===== src/rtl/pipeline_hazard_unit_if.sv =====
// Bus between the pipeline registers and the hazard unit:
// field readback in, forwarding/stall/flush controls out.
interface pipeline_hazard_unit_if #(
  parameter int CNT_W  = 16,
  parameter int REG_AW = 5
);
  logic [REG_AW-1:0] id_rs;
  logic [REG_AW-1:0] id_rt;
  logic [REG_AW-1:0] ex_rs;
  logic [REG_AW-1:0] ex_rt;
  logic              ex_memread;
  logic [REG_AW-1:0] mem_rd;
  logic              mem_regwrite;
  logic              mem_branch;
  logic              mem_zero;
  logic              mem_jump;
  logic [REG_AW-1:0] wb_rd;
  logic              wb_regwrite;
  logic [1:0]        forward_a;
  logic [1:0]        forward_b;
  logic              pc_write;
  logic              ifid_write;
  logic              idex_bubble;
  logic              flush_ifid;
  logic              flush_idex;
  logic              flush_exmem;
  logic              pc_redirect;
  logic [1:0]        state;
  logic [CNT_W-1:0]  stall_cnt;
  logic [CNT_W-1:0]  flush_cnt;

  modport master (
    output id_rs, id_rt, ex_rs, ex_rt, ex_memread,
    output mem_rd, mem_regwrite, mem_branch,
    output mem_zero, mem_jump, wb_rd, wb_regwrite,
    input  forward_a, forward_b, pc_write,
    input  ifid_write, idex_bubble, flush_ifid,
    input  flush_idex, flush_exmem, pc_redirect,
    input  state, stall_cnt, flush_cnt
  );

  modport slave (
    input  id_rs, id_rt, ex_rs, ex_rt, ex_memread,
    input  mem_rd, mem_regwrite, mem_branch,
    input  mem_zero, mem_jump, wb_rd, wb_regwrite,
    output forward_a, forward_b, pc_write,
    output ifid_write, idex_bubble, flush_ifid,
    output flush_idex, flush_exmem, pc_redirect,
    output state, stall_cnt, flush_cnt
  );
endinterface


===== src/rtl/pipeline_hazard_unit.sv =====
// Hazard control for the 5-stage pipeline: operand forwarding,
// load-use stall, redirect flush, and saturating hazard stats.
module pipeline_hazard_unit #(
  parameter int CNT_W  = 16,
  parameter int REG_AW = 5
) (
  input logic clk,
  input logic rst,
  pipeline_hazard_unit_if.slave hz
);

  typedef enum logic [1:0] {
    RUN   = 2'b00,
    STALL = 2'b01,
    FLUSH = 2'b10
  } state_e;

  state_e           state_q, state_d;
  logic [CNT_W-1:0] stall_cnt_q, stall_cnt_d;
  logic [CNT_W-1:0] flush_cnt_q, flush_cnt_d;

  logic redirect;
  logic load_use;
  logic stall_inc;
  logic flush_inc;

  function automatic logic [1:0] fwd_sel(
    input logic [REG_AW-1:0] src,
    input logic [REG_AW-1:0] m_rd,
    input logic              m_we,
    input logic [REG_AW-1:0] w_rd,
    input logic              w_we
  );
    logic [1:0] sel;
    sel = 2'b00;
    if (m_we && m_rd != '0 && m_rd == src)
      sel = 2'b10;
    else if (w_we && w_rd != '0 && w_rd == src)
      sel = 2'b01;
    return sel;
  endfunction

  assign redirect = hz.mem_jump
                  | (hz.mem_branch & hz.mem_zero);

  assign load_use = hz.ex_memread
                  && hz.ex_rt != '0
                  && (hz.ex_rt == hz.id_rs
                   || hz.ex_rt == hz.id_rt)
                  && state_q != STALL;

  always_comb begin
    hz.forward_a   = 2'b00;
    hz.forward_b   = 2'b00;
    hz.pc_write    = 1'b1;
    hz.ifid_write  = 1'b1;
    hz.idex_bubble = 1'b0;
    hz.flush_ifid  = 1'b0;
    hz.flush_idex  = 1'b0;
    hz.flush_exmem = 1'b0;
    hz.pc_redirect = 1'b0;
    state_d        = RUN;
    stall_inc      = 1'b0;
    flush_inc      = 1'b0;
    if (!rst) begin
      hz.forward_a = fwd_sel(hz.ex_rs,
        hz.mem_rd, hz.mem_regwrite,
        hz.wb_rd, hz.wb_regwrite);
      hz.forward_b = fwd_sel(hz.ex_rt,
        hz.mem_rd, hz.mem_regwrite,
        hz.wb_rd, hz.wb_regwrite);
      // load_use already carries the STALL mask,
      // so every state resolves the same way
      if (redirect) begin
        hz.pc_redirect = 1'b1;
        hz.flush_ifid  = 1'b1;
        hz.flush_idex  = 1'b1;
        hz.flush_exmem = 1'b1;
        state_d        = FLUSH;
        flush_inc      = 1'b1;
      end else if (load_use) begin
        hz.pc_write    = 1'b0;
        hz.ifid_write  = 1'b0;
        hz.idex_bubble = 1'b1;
        state_d        = STALL;
        stall_inc      = 1'b1;
      end
    end
  end

  always_comb begin
    stall_cnt_d = stall_cnt_q;
    flush_cnt_d = flush_cnt_q;
    if (stall_inc && stall_cnt_q != '1)
      stall_cnt_d = stall_cnt_q + 1'b1;
    if (flush_inc && flush_cnt_q != '1)
      flush_cnt_d = flush_cnt_q + 1'b1;
  end

  always_ff @(posedge clk) begin
    if (rst) begin
      state_q     <= RUN;
      stall_cnt_q <= '0;
      flush_cnt_q <= '0;
    end else begin
      state_q     <= state_d;
      stall_cnt_q <= stall_cnt_d;
      flush_cnt_q <= flush_cnt_d;
    end
  end

  assign hz.state     = state_q;
  assign hz.stall_cnt = stall_cnt_q;
  assign hz.flush_cnt = flush_cnt_q;

endmodule


===== src/flat_wrapper.sv =====
// flat-port wrapper written by rule: the top's interface ports become plain ports
module pipeline_hazard_unit_flat 
#(
  parameter int CNT_W  = 16,
  parameter int REG_AW = 5
)
  (clk, rst, hz_id_rs, hz_id_rt, hz_ex_rs, hz_ex_rt, hz_ex_memread, hz_mem_rd, hz_mem_regwrite, hz_mem_branch, hz_mem_zero, hz_mem_jump, hz_wb_rd, hz_wb_regwrite, hz_forward_a, hz_forward_b, hz_pc_write, hz_ifid_write, hz_idex_bubble, hz_flush_ifid, hz_flush_idex, hz_flush_exmem, hz_pc_redirect, hz_state, hz_stall_cnt, hz_flush_cnt);
  pipeline_hazard_unit_if #(.CNT_W(CNT_W), .REG_AW(REG_AW)) hz_i ();
  input logic clk;
  input logic rst;
  input wire logic [$bits(hz_i.id_rs)-1:0] hz_id_rs;
  input wire logic [$bits(hz_i.id_rt)-1:0] hz_id_rt;
  input wire logic [$bits(hz_i.ex_rs)-1:0] hz_ex_rs;
  input wire logic [$bits(hz_i.ex_rt)-1:0] hz_ex_rt;
  input wire logic [$bits(hz_i.ex_memread)-1:0] hz_ex_memread;
  input wire logic [$bits(hz_i.mem_rd)-1:0] hz_mem_rd;
  input wire logic [$bits(hz_i.mem_regwrite)-1:0] hz_mem_regwrite;
  input wire logic [$bits(hz_i.mem_branch)-1:0] hz_mem_branch;
  input wire logic [$bits(hz_i.mem_zero)-1:0] hz_mem_zero;
  input wire logic [$bits(hz_i.mem_jump)-1:0] hz_mem_jump;
  input wire logic [$bits(hz_i.wb_rd)-1:0] hz_wb_rd;
  input wire logic [$bits(hz_i.wb_regwrite)-1:0] hz_wb_regwrite;
  output wire logic [$bits(hz_i.forward_a)-1:0] hz_forward_a;
  output wire logic [$bits(hz_i.forward_b)-1:0] hz_forward_b;
  output wire logic [$bits(hz_i.pc_write)-1:0] hz_pc_write;
  output wire logic [$bits(hz_i.ifid_write)-1:0] hz_ifid_write;
  output wire logic [$bits(hz_i.idex_bubble)-1:0] hz_idex_bubble;
  output wire logic [$bits(hz_i.flush_ifid)-1:0] hz_flush_ifid;
  output wire logic [$bits(hz_i.flush_idex)-1:0] hz_flush_idex;
  output wire logic [$bits(hz_i.flush_exmem)-1:0] hz_flush_exmem;
  output wire logic [$bits(hz_i.pc_redirect)-1:0] hz_pc_redirect;
  output wire logic [$bits(hz_i.state)-1:0] hz_state;
  output wire logic [$bits(hz_i.stall_cnt)-1:0] hz_stall_cnt;
  output wire logic [$bits(hz_i.flush_cnt)-1:0] hz_flush_cnt;
  assign hz_i.id_rs = hz_id_rs;
  assign hz_i.id_rt = hz_id_rt;
  assign hz_i.ex_rs = hz_ex_rs;
  assign hz_i.ex_rt = hz_ex_rt;
  assign hz_i.ex_memread = hz_ex_memread;
  assign hz_i.mem_rd = hz_mem_rd;
  assign hz_i.mem_regwrite = hz_mem_regwrite;
  assign hz_i.mem_branch = hz_mem_branch;
  assign hz_i.mem_zero = hz_mem_zero;
  assign hz_i.mem_jump = hz_mem_jump;
  assign hz_i.wb_rd = hz_wb_rd;
  assign hz_i.wb_regwrite = hz_wb_regwrite;
  assign hz_forward_a = hz_i.forward_a;
  assign hz_forward_b = hz_i.forward_b;
  assign hz_pc_write = hz_i.pc_write;
  assign hz_ifid_write = hz_i.ifid_write;
  assign hz_idex_bubble = hz_i.idex_bubble;
  assign hz_flush_ifid = hz_i.flush_ifid;
  assign hz_flush_idex = hz_i.flush_idex;
  assign hz_flush_exmem = hz_i.flush_exmem;
  assign hz_pc_redirect = hz_i.pc_redirect;
  assign hz_state = hz_i.state;
  assign hz_stall_cnt = hz_i.stall_cnt;
  assign hz_flush_cnt = hz_i.flush_cnt;
  pipeline_hazard_unit #(.CNT_W(CNT_W), .REG_AW(REG_AW)) u_core (.clk(clk), .rst(rst), .hz(hz_i));
endmodule

===== config.mk =====
export PLATFORM = ihp-sg13g2
export DESIGN_NAME = pipeline_hazard_unit_flat
export DESIGN_NICKNAME = d
export VERILOG_FILES = /design/src/rtl/pipeline_hazard_unit_if.sv /design/src/rtl/pipeline_hazard_unit.sv /design/src/flat_wrapper.sv
export SDC_FILE = /design/constraint.sdc
export NUM_CORES = 1
export LEC_CHECK = 0
export ABC_AREA = 1
export BUFFER_PORTS_ARGS = -buffer_cell sg13g2_buf_2
export CAP_MARGIN = 20
export CELL_PAD_IN_SITES_DETAIL_PLACEMENT = 1
export CELL_PAD_IN_SITES_GLOBAL_PLACEMENT = 1
export CORE_ASPECT_RATIO = 0.9
export CORE_UTILIZATION = 39
export DETAILED_ROUTE_END_ITERATION = 12
export GPL_TIMING_DRIVEN = 0
export PLACE_DENSITY = 0.84
export SLEW_MARGIN = 20
export SYNTH_ARGS = -nofsm -noshare
export SYNTH_HDL_FRONTEND = slang
export SYNTH_SLANG_ARGS = --single-unit

===== constraint.sdc =====
create_clock -name clk -period 1.7 [get_ports clk]
set_input_delay 0.34 -clock clk [delete_from_list [all_inputs] [get_ports clk]]
set_output_delay 0.34 -clock clk [all_outputs]
set_load 0.005 [all_outputs]

==> run_results.csv, run 1 <==
group,metric,value,unit
status,outcome,"completed",
sta,drv_fanout,0,
route,post_drt_wl_per_cell,25.14,um
route,metal2_length,6.789,mm
route,wl_metal3,4.802,mm
route,drt_iter0_markers,129,
global_route,antenna_found_initial,0,
route,avgViaCountPerCell,5.329,
global_route,overflow,0,
placement,place_area,0.005149,sq mm
floorplan,design.core.area,0.01016,sq mm
layout,final_cell_mix,"buf_2 (88), buf_1 (50), nand2_1 (36)",
clock_tree,cts_made_buffers,9,
sta,setup_violations,0,
floorplan,fp.dieArea,0.01890,sq mm
route,dr_wl_metal4,474,um
route,drt-pass1-iter-count,4,
logic_synthesis,synth.ff_latch_count,34,
floorplan,die_w,143.0,um
sta,fmax,0.5898,GHz
clock_tree,cts_max_level,3,
floorplan,row_count,25,
logic_synthesis,ys_warn_count,1,
route,vias,2558,
clock_tree,cts_tree,"done",
clock_tree,clk_latency,0.23,ns
sta,max-slew-margin-rel,0.9121,
placement,pre_cts_slack,-0.3917,ns
layout,nNetsFinal,514,
job,drv_cap,0,
logic_synthesis,synth-seq-area-share,0.4069,
layout,syn2layout_area_growth,44.24,%
global_route,grt.total_usage,0.08102,
clock_tree,cts_root_buffer,"buf_4",
sta,tns,0,ns
sta,rsz0062_at_grt,"true",
placement,dp_hpwl,8.445,mm
critical_path,startpoint_type,"flop",
critical_path,required,1.78,ns
logic_synthesis,netlist_area,0.004093,sq mm
route,drc,0,
pwr,powerDensity,287.6,mW/mm^2
route,routed_wl,12.07,mm
logic_synthesis,syn_avg_cell_area,13.74,sq um
pwr,leakage,238.6,nW
floorplan,chipHeight,132.2,um
global_route,grt_pass1_vias,2590,
sta,final.setup.worst_slack,0.004626,ns
layout,final_common_cell,"buf_2",
sta,drv_slew,0,
sta,period_needed,1.695,ns
clock_tree,cts_sinks,34,
sta,finalCritPeriodShare,0.9973,
min_path,hp-class,"reg -> reg",
global_route,grt_pass1_wl,17.07,mm
logic_synthesis,postSynthCellCount,298,
floorplan,tap-cell-count,0,
sta,finalHoldViolations,0,
sta,worst_pin_slew,0.2204,ns
layout,fin_area,0.005904,sq mm
sta,fin_skew,0.007331,ns
global_route,grt_max_degree,9,
critical_path,crit_path_end_kind,"flop",
clock_tree,max-clock-path-buffers,2,
logic_synthesis,synth_cell_types,29,
clock_tree,cts_hold_buf,0,
critical_path,arrival,1.78,ns
layout,drive_above_1_share,0.3292,
placement,port_buffers,82,
critical_path,crit_fanout,5,
floorplan,start_util,0.4029,
critical_path,criticalPathCategory,"reg -> reg",
placement,gp_congestion,0.5652,
clock_tree,cts.clk_slew.worst_paths,0.05,ns
layout,antenna_cells,0,
floorplan,io_pins,83,
pwr,vdd_drop_max,3.232,mV
route,ant_nets,0,
cell type report:
cell class / count / area, sq um
tie: 34 / 246.8
sequential: 34 / 1678
inverter: 28 / 172.4
buffer: 12 / 112.5
fill: 771 / 4257
timing repair buffer: 134 / 1241
multi-input combinational: 223 / 2290
clock buffer: 9 / 130.6
clock inverter: 6 / 32.66
registers in the layout, indices dropped and copies added, names as in the netlist:
register / cells
u_core.hz.state: 2
u_core.hz.stall_cnt: 16
u_core.hz.flush_cnt: 16
stage by stage:
step	total power, mW	utilization	std cells	hold slack, ns
2_1_floorplan	1.183	-	331	0.2815
3_3_place_gp	1.251	0.4996	413	0.2892
3_5_place_dp	1.262	0.5068	423	0.2999
4_1_cts	1.694	0.5471	463	0.3150
5_1_grt	1.757	0.5811	480	0.3302
6_report	1.698	0.5811	480	0.3072
worst paths after layout:
check,slack [ns],cells after the start,to,startpoint
min reg2reg,0.31,2,u_core.hz.flush_cnt[3],u_core.hz.flush_cnt[3]
max,0.005,16,u_core.hz.stall_cnt[1],u_core.hz.stall_cnt[1]
min,0.31,2,u_core.hz.flush_cnt[3],u_core.hz.flush_cnt[3]
max reg2reg,0.005,16,u_core.hz.stall_cnt[1],u_core.hz.stall_cnt[1]
synth_stat cells, drive strengths merged:
library cell,number,area share
nand4,6,0.016
xnor2,20,0.071
or2,1,0.0022
nand3,27,0.060
nor2b,11,0.025
a21oi,26,0.059
nand2b,2,0.0044
buf,12,0.025
dfrbpq,34,0.41
tiehi,1,0.0018
nor3,10,0.027
and3,1,0.0031
a22oi,1,0.0027
o21ai,7,0.016
nand2,56,0.10
xor2,17,0.060
nand3b,1,0.0031
nor4,6,0.016
nor2,28,0.051
inv,28,0.039
and2,3,0.0066
report_power, final:
part	internal, mW	switching (mW)
clock network	0.205	0.220
logic	0.0805	0.0992
registers	1.09	0.00385
total	1.37	0.323
layer usage:
metal / share of wire / vias to the layer above / track usage
Metal1: - / 1319 / -
Metal2: 0.56 / 1161 / 0.2124
Metal3: 0.40 / 78 / 0.1199
Metal4: 0.039 / 0 / 0.001197
Metal5: 0 / - / 0
critical path, stage by stage (launching register included):
cell      delay (ns)
dfrbpq_2        0.21
nand2_2         0.07
nor2_2          0.08
nand2_2         0.05
nor2b_2         0.07
nand2_2         0.07
nor2b_2         0.08
nand2_2         0.07
nor2_2          0.07
nand3_1         0.13
nor2b_2         0.08
nand4_1         0.11
buf_2           0.12
buf_4           0.09
nand2_1         0.05
nor2b_1         0.04
nor3_1          0.15
kinds of logic (layout without fill, tap and decap cells):
logic type / count (synthesis) / after routing / synth area share
other: 1 / 34 / 0.001773
xor gates and xnor gates: 37 / 37 / 0.1312
AOI/OAI and AO/OA: 34 / 34 / 0.07712
DFF: 34 / 34 / 0.4069
and+or+nand+nor: 152 / 152 / 0.3192
buffers and inverters: 40 / 189 / 0.06383
timing repair:
action                                  4_1_cts  5_1_grt
endpoints found under the setup margin       34       37
setup buffers                                25       25
resized for setup                            22       42
pin swaps                                    11       22
endpoints found under the hold margin         0        0
(Power assumes the default switching activity.)
==> inputs of run 2 (changes only) <==
--- a/config.mk
+++ b/config.mk
@@ -14,7 +14,7 @@
 export CORE_UTILIZATION = 39
 export DETAILED_ROUTE_END_ITERATION = 12
 export GPL_TIMING_DRIVEN = 0
-export PLACE_DENSITY = 0.84
+export PLACE_DENSITY = 0.86
 export SLEW_MARGIN = 20
 export SYNTH_ARGS = -nofsm -noshare
 export SYNTH_HDL_FRONTEND = slang
==> constraint.sdc (replaced) <==
create_clock -name clk -period 1.9 [get_ports clk]
set_input_delay 0.38 -clock clk [delete_from_list [all_inputs] [get_ports clk]]
set_output_delay 0.38 -clock clk [all_outputs]
set_load 0.005 [all_outputs]
==> run_results.csv, run 2 (same netlist as run 1, synthesis figures left out) <==
group,metric,value,unit
layout,syn2layout_area_growth,33.78,%
floorplan,fp.dieArea,0.01890,sq mm
route,wl_metal3,4.364,mm
critical_path,r2r_start,"u_core.hz.stall_cnt[1]",
critical_path,r2r_end,"u_core.hz.stall_cnt[12]",
floorplan,die_w,143.0,um
critical_path,worstPathCellList,"nand2_2 -> nor2_2 -> nand2_1 -> nor2b_2 -> nand2_2 -> nor2b_2 -> nand2_2 -> nor2_2 -> nand3_1 -> nor2b_2 -> nand4_1 -> buf_2 -> buf_2 -> nand2_2 -> nand2_1 -> a21oi_1",
route,drt_iter0_markers,118,
placement,dp_hpwl,8.525,mm
route,drt-pass1-iter-count,5,
layout,final_common_cell,"buf_2",
sta,finalCritPeriodShare,0.9212,
sta,drv_slew,0,
global_route,grt_pass1_vias,2482,
global_route,grt.total_usage,0.07734,
clock_tree,cts.clk_slew.worst_paths,0.04,ns
critical_path,arrival,1.85,ns
route,post_drt_wl_per_cell,23.38,um
sta,worst_pin_slew,0.2130,ns
job,drv_cap,0,
critical_path,cpLargestDelayFamily,"simple AND/OR/NAND/NOR gates",
critical_path,slowest_stage,"dfrbpq_2",
critical_path,required,1.99,ns
global_route,grt_max_degree,9,
floorplan,tap-cell-count,0,
layout,ff_latch_area,0.001675,sq mm
layout,fillCellCount,765,
critical_path,criticalPathCategory,"reg -> reg",
sta,drv_fanout,0,
critical_path,slowest_delay,0.22,ns
min_path,hp-class,"reg -> reg",
layout,nNetsFinal,483,
min_path,min_path_cells,2,
route,metal2_length,5.963,mm
pwr,powerDensity,273.0,mW/mm^2
route,dr_wl_metal4,170,um
sta,period_needed,1.750,ns
floorplan,start_util,0.4029,
critical_path,startpoint_type,"flop",
route,vias,2320,
route,drc,0,
sta,max-slew-margin-rel,0.9151,
route,ant_nets,0,
clock_tree,max-clock-path-buffers,2,
sta,finalHoldViolations,0,
global_route,grt_pass1_wl,16.34,mm
clock_tree,clk_latency,0.23,ns
clock_tree,cts_tree,"done",
critical_path,cpMostUsedCell,"nand2_2",
layout,final_cell_mix,"buf_2 (85), nand2_1 (49), tiehi (34)",
sta,rsz0062_at_grt,"false",
clock_tree,cts_sinks,34,
min_path,hold_end,"u_core.hz.stall_cnt[4]",
floorplan,row_count,25,
placement,gp_congestion,0.5759,
global_route,overflow,0,
pwr,vdd_drop_max,5.800,mV
pwr,total_power,1.495,mW
sta,holdWs,0.3080,ns
critical_path,worstRegToRegCells,16,
sta,fin_skew,0.004357,ns
floorplan,io_pins,83,
layout,antenna_cells,0,
layout,multi_input_area,0.002203,sq mm
sta,fmax,0.5713,GHz
route,routed_wl,10.50,mm
clock_tree,cts_hold_buf,0,
critical_path,r2r_slack,0.15,ns
pwr,leakage,267.6,nW
critical_path,worst-path-buf-inv,2,
clock_tree,cts_root_buffer,"buf_4",
critical_path,crit_fanout,7,
floorplan,design.core.area,0.01016,sq mm
clock_tree,cts_max_level,3,
placement,port_buffers,82,
clock_tree,cts_made_buffers,9,
sta,setup_violations,0,
critical_path,crit_path_end_kind,"flop",
floorplan,chipHeight,132.2,um
status,outcome,"completed",
global_route,antenna_found_initial,0,
min_path,hp-start,"u_core.hz.stall_cnt[4]",
layout,drive_above_1_share,0.2806,
route,avgViaCountPerCell,5.167,
## run 2: changes by cell type in the layout (fill, tap and decap cells not counted), sizes merged
cell / change
buf: -31
## run 2: report_power, final
part,total (mW),switching (mW),internal [mW]
sequential,0.980,0.00477,0.975
clock,0.371,0.188,0.183
combinational,0.144,0.0791,0.0648
total,1.49,0.272,1.22
## run 2: worst min-delay path, stage by stage (launching register included)
cell and delay, ns:
dfrbpq_1 0.19, inv_1 0.04, a21oi_1 0.05
## run 2: worst max-delay path by stage
stage | from | end | slack, ns | cells after the start
after floorplan | hz_ex_rt[2] | hz_pc_write | 0.23 | 6
after CTS | u_core.hz.stall_cnt[1] | u_core.hz.stall_cnt[5] | 0.003 | 16
after global placement | hz_ex_rt[2] | hz_pc_write | -0.28 | 8
after detailed placement | hz_ex_rt[3] | hz_pc_write | -0.20 | 9
after global routing | u_core.hz.flush_cnt[0] | u_core.hz.flush_cnt[9] | 0.01 | 13
final | u_core.hz.stall_cnt[1] | u_core.hz.stall_cnt[12] | 0.15 | 16
## run 2: final cells by class
class / instances / area share
Inverter: 28 / 0.02982
Multi-Input combinational cell: 223 / 0.4023
Sequential cell: 34 / 0.3058
Clock buffer: 9 / 0.02386
Tie cell: 34 / 0.04506
Timing Repair Buffer: 103 / 0.1683
Clock inverter: 6 / 0.005964
Buffer: 12 / 0.01889
## run 2: repair_timing
action	CTS	global route
pin swaps	3	8
resized for setup	5	17
setup buffers	4	7
endpoints found under the setup margin	24	33
## run 2: per-layer routing
metal,track usage,up-vias,part of all wire
Metal1,-,1259,-
Metal3,0.1142,39,0.42
Metal5,0,-,0
Metal4,0,0,0.016
Metal2,0.2043,1022,0.57
## run 2: through the flow
stage | utilization | TNS, ns | std cells | worst slack (ns) | instance area [sq um]
detailed placement | 0.5068 | -3.029 | 423 | -0.2020 | 5149
global placement | 0.4996 | -1.690 | 413 | -0.2759 | 5077
finish | 0.5389 | 0 | 449 | 0.1496 | 5476
global route | 0.5389 | 0 | 449 | 0.01073 | 5476
floorplan | - | 0 | 331 | 0.2305 | 4333
CTS | 0.5270 | 0 | 442 | 0.002739 | 5354
==> inputs of run 3 (changes only) <==
--- a/config.mk
+++ b/config.mk
@@ -13,7 +13,6 @@
 export CORE_ASPECT_RATIO = 0.9
 export CORE_UTILIZATION = 39
 export DETAILED_ROUTE_END_ITERATION = 12
-export GPL_TIMING_DRIVEN = 0
 export PLACE_DENSITY = 0.86
 export SLEW_MARGIN = 20
 export SYNTH_ARGS = -nofsm -noshare
==> run_results.csv, run 3 (same netlist as run 1, synthesis figures left out) <==
group,metric,value,unit
sta,finalHoldViolations,0,
critical_path,cpLargestDelayFamily,"simple AND/OR/NAND/NOR gates",
critical_path,slowest_delay,0.24,ns
pwr,p_sw,0.2620,mW
clock_tree,cts_made_buffers,9,
critical_path,worst-path-buf-inv,2,
critical_path,crit_fanout,8,
route,routed_wl,9.991,mm
sta,setup_violations,0,
critical_path,cp.depth,11,
placement,gp_congestion,0.5867,
clock_tree,clk_latency,0.23,ns
min_path,hp-class,"reg -> reg",
critical_path,worstPathCellList,"nand2_2 -> nor3_2 -> nand4_1 -> nor3_2 -> nand4_1 -> nor3_2 -> nand3_1 -> buf_1 -> buf_1 -> nand3_1 -> a21oi_1",
pwr,total_power,1.480,mW
sta,tns,0,ns
critical_path,cp-startpoint,"u_core.hz.flush_cnt[1]",
clock_tree,cts_tree,"done",
route,ant_nets,0,
sta,drv_slew,0,
critical_path,startpoint_type,"flop",
placement,pre_cts_slack,0.01081,ns
layout,syn2layout_area_growth,31.52,%
status,outcome,"completed",
pwr,vdd_drop_max,3.495,mV
floorplan,chipHeight,132.2,um
pwr,combPwrFrac,0.092,
route,drc,0,
critical_path,required,2.00,ns
clock_tree,cts.clk_slew.worst_paths,0.05,ns
layout,final_cell_mix,"buf_2 (82), nand2_1 (49), tiehi (34)",
floorplan,row_count,25,
placement,dp_hpwl,8.129,mm
sta,fmax,0.5743,GHz
critical_path,worstRegToRegCells,11,
critical_path,r2r_slack,0.16,ns
route,drt_iter0_markers,136,
critical_path,r2r_start,"u_core.hz.flush_cnt[1]",
clock_tree,cts_max_level,3,
floorplan,tap-cell-count,0,
critical_path,cpMostUsedCell,"nor3_2",
pwr,leakage,269.6,nW
critical_path,crit_path_end,"u_core.hz.flush_cnt[12]",
layout,final_common_cell,"buf_2",
sta,drv_fanout,0,
clock_tree,cts_sinks,34,
floorplan,design.core.area,0.01016,sq mm
clock_tree,max-clock-path-buffers,2,
layout,antenna_cells,0,
route,drt-pass1-iter-count,4,
sta,finalCritPeriodShare,0.9164,
global_route,grt_max_degree,9,
critical_path,arrival,1.84,ns
pwr,intPower,1.218,mW
placement,place_area,0.005111,sq mm
floorplan,fp.dieArea,0.01890,sq mm
floorplan,io_pins,83,
placement,port_buffers,82,
sta,period_needed,1.741,ns
critical_path,r2r_end,"u_core.hz.flush_cnt[12]",
layout,nNetsFinal,481,
route,vias,2228,
critical_path,slowest_stage,"dfrbpq_1",
pwr,powerDensity,275.0,mW/mm^2
pwr,clkPwrFrac,0.248,
critical_path,criticalPathCategory,"reg -> reg",
sta,final.setup.worst_slack,0.1588,ns
global_route,overflow,0,
critical_path,crit_path_end_kind,"flop",
route,avgViaCountPerCell,4.984,
global_route,antenna_found_initial,0,
pwr,p_sw_frac,0.1770,
sta,holdWs,0.3137,ns
job,drv_cap,0,
route,post_drt_wl_per_cell,22.35,um
sta,worst_pin_slew,0.2761,ns
layout,fin_area,0.005383,sq mm
layout,fillCellCount,776,
pwr,power_frac_seq,0.660,
clock_tree,cts_hold_buf,0,
clock_tree,cts_root_buffer,"buf_4",
floorplan,start_util,0.4029,
sta,max-slew-margin-rel,0.8899,
sta,fin_skew,0.008475,ns
floorplan,die_w,143.0,um
global_route,grt_pass1_wl,15.54,mm
layout,drive_above_1_share,0.2461,
global_route,grt_pass1_vias,2379,
global_route,grt.total_usage,0.07297,
run 3: layout make-up:
type,instances,area [sq um],area share
clock buffers,9,130.6,0.02427
clock inverters,6,32.66,0.006067
tie cells,34,246.8,0.04584
repair buffers,113,976.1,0.1813
inverters,28,157.9,0.02932
multi-input cells,223,2170,0.4031
flip-flops and latches,34,1669,0.3101
run 3: worst min-delay path, delay by kind of cell, from the launching register on:
| kind | cells | cell delay, ns |
|---|---|---|
| DFF | 1 | 0.19 |
| and+or+nand+nor | 2 | 0.09 |
run 3: worst min-delay path by stage:
stage | start | end | depth (start not counted)
2_1_floorplan | u_core.hz.stall_cnt[6] | u_core.hz.stall_cnt[6] | 2
3_3_place_gp | u_core.hz.flush_cnt[3] | u_core.hz.flush_cnt[3] | 2
3_5_place_dp | u_core.hz.stall_cnt[6] | u_core.hz.stall_cnt[6] | 2
6_report | u_core.hz.flush_cnt[3] | u_core.hz.flush_cnt[3] | 2
5_1_grt | u_core.hz.stall_cnt[1] | u_core.hz.stall_cnt[1] | 2
4_1_cts | u_core.hz.stall_cnt[6] | u_core.hz.stall_cnt[6] | 2
run 3: metrics by stage:
step                  util  std cells
global placement    0.5030        419
detailed placement  0.5030        419
global route        0.5298        447
floorplan                -        331
CTS                 0.5213        437
finish              0.5298        447
run 3: routing by layer:
layer	routed length, um	GRT usage
Metal5	0	0
Metal4	189	0.002155
Metal3	4033	0.1051
Metal2	5769	0.1940
run 3: what timing repair did:
action / 4_1_cts / 5_1_grt
setup buffers: 3 / 10
cloned: 0 / 0
pin swaps: 1 / 1
setup endpoints to repair: 1 / 20
resized for setup: 0 / 5
run 3: power groups by stage:
stage / logic (mW) / clock network (mW) / registers (mW)
final: 0.136 / 0.367 / 0.978
after global routing: 0.152 / 0.420 / 0.976
after CTS: 0.136 / 0.382 / 0.977
after detailed placement: 0.136 / 0 / 0.989
after global placement: 0.131 / 0 / 0.989
after floorplan: 0.0687 / 0 / 0.990
